==> config.mk <==
export PLATFORM = asap7
export DESIGN_NAME = hsv_core_flush_ctrl
export DESIGN_NICKNAME = d
export VERILOG_FILES = /design/src/rtl/hsv_core_flush_ctrl.sv
export SDC_FILE = /design/constraint.sdc
export NUM_CORES = 1
export LEC_CHECK = 0
export CORE_MARGIN = 2
export CORE_UTILIZATION = 54
export CORNER = WC
export CTS_CLUSTER_DIAMETER = 10
export DETAILED_ROUTE_END_ITERATION = 8
export DONT_BUFFER_PORTS = 1
export PLACE_DENSITY = 0.78
export RECOVER_POWER = 100
export REMOVE_ABC_BUFFERS = 1
export SLEW_MARGIN = 20
export SYNTH_ARGS = -nofsm -noshare
export SYNTH_HDL_FRONTEND = slang
export SYNTH_SLANG_ARGS = --single-unit
==> constraint.sdc <==
# times in ps, capacitances in fF
create_clock -name clk_core -period 515 [get_ports clk_core]
set_input_delay 25.75 -clock clk_core [delete_from_list [all_inputs] [get_ports clk_core]]
set_output_delay 25.75 -clock clk_core [all_outputs]
set_load 1 [all_outputs]
==> src/rtl/hsv_core_flush_ctrl.sv <==
`default_nettype none
// ============================================================================
// Module      : hsv_core_flush_ctrl
// Description : Central flush sequencer. Broadcasts a flush request and
//               redirect target to all pipeline units, collects their
//               acknowledges, pulses completion, and optionally parks the
//               core in a halted state until resume or a new flush.
// Revision    : 1.0 - initial release
// ============================================================================
module hsv_core_flush_ctrl #(
  parameter int          NUM_UNITS      = 8,
  parameter int          TIMEOUT_CYCLES = 1024,
  parameter logic [31:0] RESET_TARGET   = 32'h0000_0000
) (
  input  logic                 clk_core,
  input  logic                 rst_core_n,
  input  logic                 flush_begin,
  input  logic [31:0]          flush_target_i,
  input  logic                 flush_halt_i,
  input  logic                 resume,
  input  logic [NUM_UNITS-1:0] flush_ack,
  output logic                 flush_req,
  output logic [31:0]          flush_target,
  output logic                 flush_halt,
  output logic                 busy,
  output logic                 halted,
  output logic                 flush_done,
  output logic                 timeout_err
);

  // Counter only has to reach TIMEOUT_CYCLES-1, where it saturates.
  localparam int          CW        = $clog2(TIMEOUT_CYCLES);
  localparam logic [CW-1:0] C_CNT_MAX = CW'(TIMEOUT_CYCLES - 1);

  typedef enum logic [1:0] {
    S_IDLE   = 2'd0,
    S_REQ    = 2'd1,
    S_DONE   = 2'd2,
    S_HALTED = 2'd3
  } state_t;

  state_t                 r_state;
  state_t                 w_next_state;
  logic                   w_accept;
  logic                   w_all_acked;
  logic [NUM_UNITS-1:0]   r_ack_seen;
  logic [CW-1:0]          r_cnt;
  logic [31:0]            r_target;
  logic                   r_halt;
  logic                   r_timeout;
  logic                   r_flush_req;
  logic                   r_busy;
  logic                   r_halted;
  logic                   r_flush_done;

  // An acknowledge arriving in the current cycle completes the set immediately.
  assign w_all_acked = &(r_ack_seen | flush_ack);

  // Next-state selection; flush_begin outranks resume while halted.
  always_comb begin
    w_next_state = r_state;
    w_accept     = 1'b0;
    case (r_state)
      S_IDLE: begin
        if (flush_begin) begin
          w_next_state = S_REQ;
          w_accept     = 1'b1;
        end
      end
      S_REQ: begin
        if (w_all_acked) begin
          w_next_state = S_DONE;
        end
      end
      S_DONE: begin
        w_next_state = r_halt ? S_HALTED : S_IDLE;
      end
      S_HALTED: begin
        if (flush_begin) begin
          w_next_state = S_REQ;
          w_accept     = 1'b1;
        end else if (resume) begin
          w_next_state = S_IDLE;
        end
      end
      default: begin
        w_next_state = S_IDLE;
      end
    endcase
  end

  // State register; status outputs are registered from the next state so
  // they line up with the state and have no input-to-output path.
  always_ff @(posedge clk_core or negedge rst_core_n) begin
    if (!rst_core_n) begin
      r_state      <= S_IDLE;
      r_flush_req  <= 1'b0;
      r_busy       <= 1'b0;
      r_halted     <= 1'b0;
      r_flush_done <= 1'b0;
    end else begin
      r_state      <= w_next_state;
      r_flush_req  <= (w_next_state == S_REQ);
      r_busy       <= (w_next_state != S_IDLE);
      r_halted     <= (w_next_state == S_HALTED);
      r_flush_done <= (w_next_state == S_DONE);
    end
  end

  // Command latch, acknowledge collection and timeout watchdog.
  always_ff @(posedge clk_core or negedge rst_core_n) begin
    if (!rst_core_n) begin
      r_target   <= RESET_TARGET;
      r_halt     <= 1'b0;
      r_ack_seen <= '0;
      r_cnt      <= '0;
      r_timeout  <= 1'b0;
    end else if (w_accept) begin
      r_target   <= flush_target_i;
      r_halt     <= flush_halt_i;
      r_ack_seen <= '0;
      r_cnt      <= '0;
      r_timeout  <= 1'b0;
    end else if (r_state == S_REQ) begin
      r_ack_seen <= r_ack_seen | flush_ack;
      if (r_cnt != C_CNT_MAX) begin
        r_cnt <= r_cnt + 1'b1;
      end
      // Sticky; the flush keeps waiting after a timeout.
      if ((r_cnt == C_CNT_MAX) && !w_all_acked) begin
        r_timeout <= 1'b1;
      end
    end
  end

  assign flush_req    = r_flush_req;
  assign flush_target = r_target;
  assign flush_halt   = r_halt;
  assign busy         = r_busy;
  assign halted       = r_halted;
  assign flush_done   = r_flush_done;
  assign timeout_err  = r_timeout;

endmodule
`default_nettype wire

## After elaboration in Yosys (flattened, before gate mapping)

Cells that the tools add are included.

- Add/subtract/negate cells: 1
- Reductions and logical operators: 11
- Bitwise logic cells: 1
- Mux-type cells: 16
- Equality and inequality tests: 8

Operators with widths:

| cell | count |
|---|---|
| 2-to-1 mux 10 bit | 3 |
| 2-to-1 mux 8 bit | 2 |
| adder 10 x 1 -> 10 bit (second input constant) | 1 |
| equality test 10 bit (second input constant) | 1 |
| 2-to-1 mux 2 bit | 5 |
| != test 10 bit (second input constant) | 1 |
| equality test 2 bit (second input constant) | 4 |
| bitwise OR 8 bit | 1 |
| case mux 2 bit (4 select lines) | 1 |
| AND reduction 8 bit | 1 |
| nonzero test 2 bit | 4 |
| 2-to-1 mux 1 bit | 5 |
| equality test 2 x 1 -> 1 bit (second input constant) | 2 |
| AND reduction 2 bit | 2 |
| zero test 2 bit | 1 |
| OR reduction 2 bit | 1 |
| logical AND 1 bit | 1 |
| zero test 1 bit | 1 |

- Output and inout port bits: 38
- Bits in registers: 58
- Logic and storage cells: 47
- Input port bits: 45

## Depth between registers and ports, before layout

Gate-level depths: netlist of run 1.

- Depth after elaboration: 7
- Depth in mapped cells: 6
- Mapped depth without buffers: 4

## Worst setup path before layout of run 1

Ideal clock, no wire load.

- Path kind: reg2reg
- Start: register r_cnt[5]
- End: register r_cnt[8]
- Arrival time: 390.6 ps
- Required time: 504.4 ps
- Cell stages (with the launch flop): 6
- Period minus slack after synthesis: 401.2 ps
- Library setup time: 10.6 ps
- Slack: 113.8 ps
- Path buffers: 1
- Cell sequence: DFFASRHQNx1 OR4x1 OR3x1 OR4x1 OA211x2 BUFx6f

- Longest elaborated chain between the ends: 4
- Elaborated cells on any way between the ends: 7
- Those cells by class: add/sub: 1; eq/ne: 1; mux: 3; reduce/logical: 2

RTL lines:

| what | RTL line | RTL |
|---|---|---|
| from (decl) | 47 | `logic [CW-1:0] r_cnt;` |
| from (signal assigned) | 127 | `r_cnt <= r_cnt + 1'b1;` |
| adder 10 x 1 -> 10 bit | 127 |  |
| 2-to-1 mux 10 bit | 126 | `if (r_cnt != C_CNT_MAX) begin` |
| 2-to-1 mux 10 bit | 124 | `end else if (r_state == S_REQ) begin` |
| 2-to-1 mux 10 bit | 118 | `end else if (w_accept) begin` |

Several ways; a longest one is shown, not always the timed one. The select of a mux whose other input is x is not followed.
A chain may end at the register's enable or synchronous reset.

## Final worst setup path of run 1

- Start: register r_state[0]
- End: register r_target[1] (netlist: flush_target[1])

- Longest elaborated chain between the ends: 3
- Elaborated cells on any way between the ends: 4
- Those cells by class: eq/ne: 1; mux: 1; reduce/logical: 2

RTL lines:

| what | RTL line | RTL |
|---|---|---|
| from (decl) | 42 | `state_t r_state;` |
| from (signal assigned) | 102 | `r_state <= w_next_state;` |
| equality test 2 bit or zero test 2 bit (tied branches) | 63 | `case (r_state)` |
| OR reduction 2 bit (no source line) (*) | -- |  |
| 2-to-1 mux 1 bit (*) | -- |  |
| to (signal assigned) | 119 | `r_target <= flush_target_i;` |
| to (decl) | 48 | `logic [31:0] r_target;` |

Every way passes the cells marked *; elsewhere a longest branch is shown, timed or not.

==> impl_metrics.toml, run 1 <==
[grt]
grt_usage_pct = 7.67
grt_first_pass_wirelength_microns = 1570
first_global_vias = 3050
grt_start_max_net_pins = 59
gr-total-overflow = 0

[timing]
setup_repair_after_global_routing_missed_its_margin = "false"
final_min_period_over_clock_period_pct = 89.8
transition_time_of_the_tightest_slew_check_pin_ps = 377
period_minus_slack_ps = 463
clock_skew_ps = 10.8
max_freq_mhz = 2160
fin_tns_setup_ps = 0
setup_viol_count_final = 0
layout_setup_ws_ps = 52.3
holdWs_ps = 1.90
relSlewSlack_pct = -17.9
finalHoldViolCount = 0
report.final.slew_viol_count = 59

[routing]
detail-route-antenna-nets = 0
route.detailed.drc = 0
routed_length_on_m2_microns = 313
m4_wirelength_microns = 207
drtPass1Iterations = 4
routed_wire_length_per_instance_microns = 2.14
routed_wire_length_microns = 1130
route.vias.total = 3490
detail_route.vias_per_cell = 6.61
drt_first_iter_violations = 143
m3WireLength_microns = 561

[floorplan]
floorplan.die.height_microns = 12.6
die_area_sq_um = 160
placementRows = 31
design.core.area_sq_um = 71.9
boundaryPins = 83
initial_core_util_pct = 56.1
fp.dieW_microns = 12.6

[synthesis]
yosysWarningCount = 1
synth_area_sq_um = 40.3
synth-seq-area-share_pct = 54.5
flip_flop_and_latch_count_after_synthesis = 58
netlist-cell-type-count = 30
synthesis.instances = 278
post_synth.cell_area_avg_sq_um = 0.145

[place]
place_hpwl_microns = 620
routability_driven_placement_congestion_ratio = 0.569
portBuffers = 0
dpl.cell_count = 383
worst_case_setup_slack_after_placement_ps = 125

[finish]
final_nets = 508
multi_input_area_sq_um = 14.4
drive_gt1_share_pct = 35.8
area_growth_syn_to_layout_pct = 35.0
filler_cell_count = 288
post_layout_nonfiller_instances = 528
num_antenna_cells = 0
ff_latch_area_sq_um = 22.0

[critical_path]
timing.critical_path.to_type = "flip-flop"
worst_setup_path_start_kind = "flip-flop"
critPathMaxFanout = 33
worst_ep_required_time_ps = 577
critical_path_arrival_ps = 525
rr_startpoint = "r_state[0]"
timing.reg2reg.setup_slack_ps = 52
critPathLaunch = "r_state[0]"
setup.worst_path.class = "reg2reg"

[cts]
cts-buffers-inserted = 9
clockRootBuffer = "BUFx2_ASAP7_75t_R"
cts_tree = "built"
number_of_post_cts_setup_repair_buffers = 0
worst_skew_pair.late_latency_ps = 95
clockBufferDepth = 2
cts_num_sinks = 58
worst_path_clk_slew_ps = 51
cts.hold.buffers_added = 101
htree_levels = 3

[hold_path]
min-delay-start = "flush_begin"
worstHoldPathType = "in2reg"

[pwr]
max-vdd-ir-drop_uv = 2990
finalPower_mw = 0.527
cellLeakagePower_nw = 518
total_power_density_per_cell_area_mw_per_mm2 = 9680

[status]
outcome = "complete, but fails checks"
violations_in_the_final_reports = "slew limit"

[flow_run]
drv_cap = 0
[per-stage QoR]
step	util [%]	cell area, sq um
after detailed placement	60.5	43.4
after floorplan	-	41.3
after CTS	73.0	52.4
after global routing	75.7	54.4
final	75.7	54.4
after global placement	60.5	43.4
[worst max-delay path, cell delays in order (launching register included)]
cell and delay (ps):
DFFASRHQNx1_ASAP7_75t_R 117, XNOR2x2_ASAP7_75t_R 62, BUFx2_ASAP7_75t_R 96, AND3x1_ASAP7_75t_R 60, BUFx2_ASAP7_75t_R 31, AO21x1_ASAP7_75t_R 24, BUFx2_ASAP7_75t_R 27
[final cells by class]
cell class                 instances  share of cell area (%)
tie                               58                    4.66
clock buffer                      13                    2.46
clock inverter                     1                   0.134
tap                               62                    3.32
inverter                          55                    4.42
sequential                        58                    40.4
multi-input combinational        146                    26.5
timing repair buffer             135                    18.1
[state kept, by name, summed over array words and instances (netlist names)]
name / flops
r_cnt: 10
r_ack_seen: 8
busy: 1
flush_target: 32
halted: 1
flush_done: 1
r_state: 2
flush_halt: 1
flush_req: 1
timeout_err: 1
[Yosys cell counts]
cell / count / share of area [%]
AOI211x1_ASAP7_75t_R: 2 / 0.87
NAND2x2_ASAP7_75t_R: 2 / 0.72
OR4x1_ASAP7_75t_R: 4 / 1.0
BUFx3_ASAP7_75t_R: 1 / 0.22
OR5x1_ASAP7_75t_R: 1 / 0.29
NOR2x1_ASAP7_75t_R: 4 / 0.87
AND3x1_ASAP7_75t_R: 35 / 7.6
AO33x2_ASAP7_75t_R: 1 / 0.36
AND5x1_ASAP7_75t_R: 1 / 0.29
AO31x2_ASAP7_75t_R: 1 / 0.58
XNOR2x2_ASAP7_75t_R: 1 / 0.40
OR3x1_ASAP7_75t_R: 19 / 4.1
AO22x1_ASAP7_75t_R: 4 / 1.3
BUFx2_ASAP7_75t_R: 14 / 2.5
OAI22x1_ASAP7_75t_R: 1 / 0.36
NAND2x1_ASAP7_75t_R: 3 / 0.65
AOI21x1_ASAP7_75t_R: 9 / 2.6
DFFASRHQNx1_ASAP7_75t_R: 58 / 55
AND2x2_ASAP7_75t_R: 3 / 0.65
BUFx6f_ASAP7_75t_R: 1 / 0.36
AND4x1_ASAP7_75t_R: 2 / 0.51
NOR3x1_ASAP7_75t_R: 2 / 0.80
TIEHIx1_ASAP7_75t_R: 1 / 0.11
OA21x2_ASAP7_75t_R: 5 / 1.3
BUFx4f_ASAP7_75t_R: 2 / 0.58
OAI21x1_ASAP7_75t_R: 4 / 1.2
INVx1_ASAP7_75t_R: 55 / 6.0
OR2x2_ASAP7_75t_R: 2 / 0.43
AO21x1_ASAP7_75t_R: 37 / 8.0
OA211x2_ASAP7_75t_R: 3 / 0.87
[layout by cell type (no fill, tap or decap), drive strengths merged]
| cell type | count |
|---|---|
| AND2 | 3 |
| AND3 | 35 |
| AND4 | 2 |
| AND5 | 1 |
| AO21 | 37 |
| AO22 | 4 |
| AO31 | 1 |
| AO33 | 1 |
| AOI21 | 9 |
| AOI211 | 2 |
| BUF | 148 |
| DFFASRHQN | 58 |
| INV | 56 |
| NAND2 | 5 |
| NOR2 | 4 |
| NOR3 | 2 |
| OA21 | 5 |
| OA211 | 3 |
| OAI21 | 4 |
| OAI22 | 1 |
| OR2 | 2 |
| OR3 | 19 |
| OR4 | 4 |
| OR5 | 1 |
| TIEHI | 58 |
| XNOR2 | 1 |
[path summary, 6_finish.rpt]
kind,end,depth (start not counted)
worst max-delay path,flush_target[1],6
worst min-delay path,flush_target[31],4
worst max register to register,flush_target[1],6
worst min register to register,r_ack_seen[0],1
max in group asynchronous,flush_target[1],4
min in group asynchronous,flush_target[13],4
[cell families after synthesis]
kind of cell	synth area share, %
buf+inv	9.65
other cells	0.108
compound gates	17.4
flops	54.5
simple gates	17.9
xor+xnor	0.398
[power by group]
part	internal (mW)	switching [mW]	total, mW
Sequential	0.164	0.0215	0.185
Combinational	0.130	0.140	0.270
Clock	0.0348	0.0366	0.0714
Total	0.329	0.198	0.527
[layer usage]
| layer | global-route usage [%] | up-vias |
|---|---|---|
| M3 | 15.3 | 376 |
| M4 | 5.08 | 64 |
| M5 | 2.66 | 2 |
| M2 | 14.7 | 1820 |
| M7 | 0 | - |
| M1 | - | 1228 |
| M6 | 0 | 0 |
No activity file was read; power rests on OpenSTA's default activity.
==> run 2, diff against run 1 <==
--- a/config.mk
+++ b/config.mk
@@ -5,7 +5,6 @@
 export SDC_FILE = /design/constraint.sdc
 export NUM_CORES = 1
 export LEC_CHECK = 0
-export CORE_MARGIN = 2
 export CORE_UTILIZATION = 54
 export CORNER = WC
 export CTS_CLUSTER_DIAMETER = 10
==> impl_metrics.toml, run 2 (synthesis results as in run 1) <==
[flow_run]
drv_cap = 0

[critical_path]
critical_path_arrival_ps = 513
rr_startpoint = "r_state[0]"
worst_r2r_endpoint = "flush_target[1]"
critPathMaxFanout = 33
reg2regPathDepth = 6
timing.critical_path.to_type = "flip-flop"
worst_setup_path_start_kind = "flip-flop"
worst_ep_required_time_ps = 580
setup.worst_path.class = "reg2reg"
timing.reg2reg.setup_slack_ps = 67
critPathLaunch = "r_state[0]"

[place]
portBuffers = 0
routability_driven_placement_congestion_ratio = 0.535
place_hpwl_microns = 525
worst_case_setup_slack_after_placement_ps = 123
dpl.cell_count = 383

[timing]
report.final.slew_viol_count = 59
setup_repair_after_global_routing_missed_its_margin = "false"
finalHoldViolCount = 0
period_minus_slack_ps = 448
max_freq_mhz = 2230
clock_skew_ps = 10.3
layout_setup_ws_ps = 67.0
transition_time_of_the_tightest_slew_check_pin_ps = 389
fin_tns_setup_ps = 0
final_min_period_over_clock_period_pct = 87.0
setup_viol_count_final = 0
relSlewSlack_pct = -21.6

[grt]
grt_usage_pct = 10.2
first_global_vias = 3099
grt_start_max_net_pins = 59
gr-total-overflow = 0
grt_first_pass_wirelength_microns = 1450

[cts]
clockBufferDepth = 2
cts_num_sinks = 58
cts_tree = "built"
worst_skew_pair.late_latency_ps = 94
cts-buffers-inserted = 9
worst_path_clk_slew_ps = 49
htree_levels = 3
clockRootBuffer = "BUFx2_ASAP7_75t_R"

[floorplan]
die_area_sq_um = 113
initial_core_util_pct = 56.1
fp.dieW_microns = 10.6
placementRows = 31
floorplan.die.height_microns = 10.6
boundaryPins = 83
design.core.area_sq_um = 71.9

[routing]
detail-route-antenna-nets = 0
routed_wire_length_microns = 975
drtPass1Iterations = 4
detail_route.vias_per_cell = 6.43
route.vias.total = 3473
route.detailed.drc = 0
drt_first_iter_violations = 45
routed_wire_length_per_instance_microns = 1.81

[pwr]
comb_power_share_pct = 51.5
net-switching-power_mw = 0.198
finalPower_mw = 0.537
share_of_power_burned_in_registers_pct = 34.5
cellLeakagePower_nw = 529
max-vdd-ir-drop_uv = 3020
total_power_density_per_cell_area_mw_per_mm2 = 9710
switching_share_pct = 36.9
power.clock.fraction_pct = 14.0
p_int_mw = 0.338

[hold_path]
min-delay-start = "flush_target_i[11]"
holdPathEnd = "flush_target[11]"
worstHoldPathType = "in2reg"
hold-path-cell-count = 4

[status]
outcome = "complete, but fails checks"
violations_in_the_final_reports = "slew limit"

[finish]
largest_register_ff_count = 32
layout_commonest_cell = "BUFx2_ASAP7_75t_R"
area_growth_syn_to_layout_pct = 37.1
num_antenna_cells = 0
final_cell_mix = "BUFx2_ASAP7_75t_R (153), DFFASRHQNx1_ASAP7_75t_R (58), TIEHIx1_ASAP7_75t_R (58)"
postLayoutCoreUtil_pct = 76.9
post_layout_nonfiller_instances = 540
drive_gt1_share_pct = 37.2
final_nets = 518
[run 2: area by class of cell]
| type | instances | area [sq um] |
|---|---|---|
| tap | 62 | 1.81 |
| timing repair buffer | 145 | 10.6 |
| tie | 58 | 2.54 |
| fill | 274 | 16.6 |
| multi-input combinational | 146 | 14.3 |
| sequential | 58 | 22.0 |
| inverter | 55 | 2.41 |
| clock inverter | 3 | 0.248 |
| clock buffer | 13 | 1.36 |
[run 2: metrics by stage]
| step | area [sq um] | hold WS [ps] |
|---|---|---|
| final | 55.3 | 15.9 |
| after global placement | 43.4 | -1.17 |
| after CTS | 52.8 | -51.1 |
| after floorplan | 41.3 | -2.50 |
| after detailed placement | 43.4 | -1.05 |
| after global routing | 55.3 | 12.5 |
[run 2: power groups by stage]
stage	sequential [mW]	combinational, mW	clock (mW)
2_1_floorplan	0.188	0.157	0
3_3_place_gp	0.186	0.184	0
3_5_place_dp	0.187	0.187	0
4_1_cts	0.184	0.248	0.0749
5_1_grt	0.187	0.288	0.0778
6_report	0.185	0.276	0.0749
[run 2: timing repair]
| action | 4_1_cts | 5_1_grt |
|---|---|---|
| setup buffers | 0 | 0 |
| hold buffers | 103 | 38 |
| setup endpoints to repair | 0 | 0 |
| endpoints found under the hold margin | 109 | 44 |
[run 2: per-layer routing]
| layer | vias up | track usage [%] | wire length, microns |
|---|---|---|---|
| M1 | 1250 | - | - |
| M2 | 1779 | 21.2 | 282 |
| M3 | 383 | 19.9 | 478 |
| M4 | 61 | 4.76 | 168 |
| M5 | 0 | 4.16 | 44 |
| M6 | 0 | 0 | 0 |
| M7 | - | 0 | 0 |
[run 2: worst max path at each step]
stage / to
after floorplan: timeout_err
after global placement: r_cnt[8]
after detailed placement: r_cnt[8]
after CTS: flush_target[6]
after global routing: flush_target[6]
final: flush_target[1]
[run 2: worst max-delay path, cell delays in order, from the launching register on]
cell and delay, ps:
DFFASRHQNx1_ASAP7_75t_R 107, XNOR2x2_ASAP7_75t_R 61, BUFx2_ASAP7_75t_R 98, AND3x1_ASAP7_75t_R 60, BUFx2_ASAP7_75t_R 30, AO21x1_ASAP7_75t_R 23, BUFx2_ASAP7_75t_R 29
==> run 3, diff against run 2 <==
--- a/config.mk
+++ b/config.mk
@@ -5,6 +5,7 @@
 export SDC_FILE = /design/constraint.sdc
 export NUM_CORES = 1
 export LEC_CHECK = 0
+export CORE_ASPECT_RATIO = 1.4
 export CORE_UTILIZATION = 54
 export CORNER = WC
 export CTS_CLUSTER_DIAMETER = 10
==> impl_metrics.toml, run 3 (synthesis results as in run 1) <==
[pwr]
cellLeakagePower_nw = 527
power.clock.fraction_pct = 13.5
switching_share_pct = 37.4
p_int_mw = 0.335
comb_power_share_pct = 51.9
max-vdd-ir-drop_uv = 3690
net-switching-power_mw = 0.201
total_power_density_per_cell_area_mw_per_mm2 = 9670
share_of_power_burned_in_registers_pct = 34.6

[cts]
cts.hold.buffers_added = 102
worst_path_clk_slew_ps = 46
clockBufferDepth = 2
cts-buffers-inserted = 9
clockRootBuffer = "BUFx2_ASAP7_75t_R"
cts_num_sinks = 58
cts_tree = "built"
worst_skew_pair.late_latency_ps = 97
number_of_post_cts_setup_repair_buffers = 0
htree_levels = 3

[timing]
report.final.slew_viol_count = 59
setup_viol_count_final = 0
final_min_period_over_clock_period_pct = 86.0
setup_repair_after_global_routing_missed_its_margin = "false"
period_minus_slack_ps = 443
max_freq_mhz = 2260
finalHoldViolCount = 0
relSlewSlack_pct = -15.4
layout_setup_ws_ps = 72.2
fin_tns_setup_ps = 0
transition_time_of_the_tightest_slew_check_pin_ps = 369
clock_skew_ps = 9.44

[finish]
multi_input_area_sq_um = 14.3
largest_register_ff_count = 32
filler_cell_count = 267
layout_commonest_cell = "BUFx2_ASAP7_75t_R"
ff_latch_area_sq_um = 22.0
area_growth_syn_to_layout_pct = 37.5
postLayoutCoreUtil_pct = 76.7
final_nets = 517
postLayoutCellArea_sq_um = 55.4
final_cell_mix = "BUFx2_ASAP7_75t_R (152), DFFASRHQNx1_ASAP7_75t_R (58), TIEHIx1_ASAP7_75t_R (58)"
num_antenna_cells = 0
drive_gt1_share_pct = 37.0

[grt]
gr-total-overflow = 0
grt_first_pass_wirelength_microns = 1390
first_global_vias = 3023
grt_start_max_net_pins = 59
grt_usage_pct = 9.65

[routing]
route.detailed.drc = 0
detail_route.vias_per_cell = 6.31
route.vias.total = 3470
routed_wire_length_per_instance_microns = 1.81
routed_wire_length_microns = 996
drtPass1Iterations = 6
detail-route-antenna-nets = 0
drt_first_iter_violations = 105

[critical_path]
critical_path_arrival_ps = 518
setup.worst_path.class = "reg2reg"
crit_slowest_cell = "DFFASRHQNx1_ASAP7_75t_R"
critical_path.max_stage_delay_ps = 105
worst_setup_path_start_kind = "flip-flop"
worstPathCellList = "XNOR2x2 -> BUFx2 -> AND3x1 -> BUFx2 -> AO21x1 -> BUFx2"
timing.reg2reg.setup_slack_ps = 72
worst_ep_required_time_ps = 590
cp.buffers_inverters = 3
worst_r2r_endpoint = "flush_target[18]"
timing.critical_path.to_type = "flip-flop"
rr_startpoint = "r_state[1]"
critPathMaxFanout = 33
reg2regPathDepth = 6
worst_path_most_repeated_cell = "BUFx2_ASAP7_75t_R"
top_cell_family_by_delay_on_the_critical_path = "buffers and inverters"

[hold_path]
hold-path-cell-count = 5
worstHoldPathType = "in2reg"
min-delay-start = "flush_begin"
holdPathEnd = "r_state[1]"

[floorplan]
placementRows = 37
initial_core_util_pct = 55.8
fp.dieW_microns = 9.30
boundaryPins = 83
die_area_sq_um = 114
floorplan.die.height_microns = 12.2
design.core.area_sq_um = 72.3

[place]
portBuffers = 0
place_hpwl_microns = 510
routability_driven_placement_congestion_ratio = 0.546
worst_case_setup_slack_after_placement_ps = 123
placed_cell_area_sq_um = 43.8

[flow_run]
drv_cap = 0

[status]
outcome = "complete, but fails checks"
violations_in_the_final_reports = "slew limit"
-- run 3: cell types whose count changed in the layout (fill, tap and decap cells not counted), sizes merged --
cell	previous run	this run
BUF	158	156
-- run 3: worst reg2reg max path: stages (launching register included) --
cell and delay [ps]:
DFFASRHQNx1_ASAP7_75t_R 105, XNOR2x2_ASAP7_75t_R 59, BUFx2_ASAP7_75t_R 93, AND3x1_ASAP7_75t_R 78
BUFx2_ASAP7_75t_R 31, AO21x1_ASAP7_75t_R 25, BUFx2_ASAP7_75t_R 31
-- run 3: routing by layer --
metal	routed length (microns)	share of wire, %	GRT usage (%)	vias to the layer above
M4	157	16	4.98	66
M2	278	28	19.1	1796
M1	-	-	-	1247
M7	0	0	0	-
M5	46	4.6	3.46	0
M6	0	0	0	0
M3	514	52	20.0	361
-- run 3: worst max path at each step --
| stage | startpoint | to | depth (start not counted) |
|---|---|---|---|
| floorplan | r_state[1] | timeout_err | 4 |
| global placement | r_state[0] | r_cnt[8] | 5 |
| global route | r_state[1] | flush_target[28] | 5 |
| finish | r_state[1] | flush_target[18] | 6 |
| CTS | r_state[1] | flush_target[15] | 6 |
| detailed placement | r_state[0] | r_cnt[8] | 5 |
-- run 3: layout make-up --
type	instances	area share [%]
well taps	74	3.89
multi-input cells	146	25.9
repair buffers	144	19.0
flip-flops and latches	58	39.7
tie cells	58	4.58
clock buffers	12	2.24
clock inverters	3	0.447
inverters	55	4.34
-- run 3: power groups by stage --
stage	combinational (mW)	clock, mW	sequential, mW
floorplan	0.157	0	0.188
global placement	0.183	0	0.186
detailed placement	0.186	0	0.186
CTS	0.247	0.0712	0.183
global route	0.288	0.0753	0.187
finish	0.278	0.0725	0.186
-- run 3: metrics by stage --
step	cells	power, mW	hold slack, ps
after global routing	550	0.551	3.56
after detailed placement	395	0.372	-0.793
after floorplan	317	0.344	-2.50
final	550	0.536	11.5
after CTS	512	0.501	-52.1
after global placement	395	0.369	-0.819
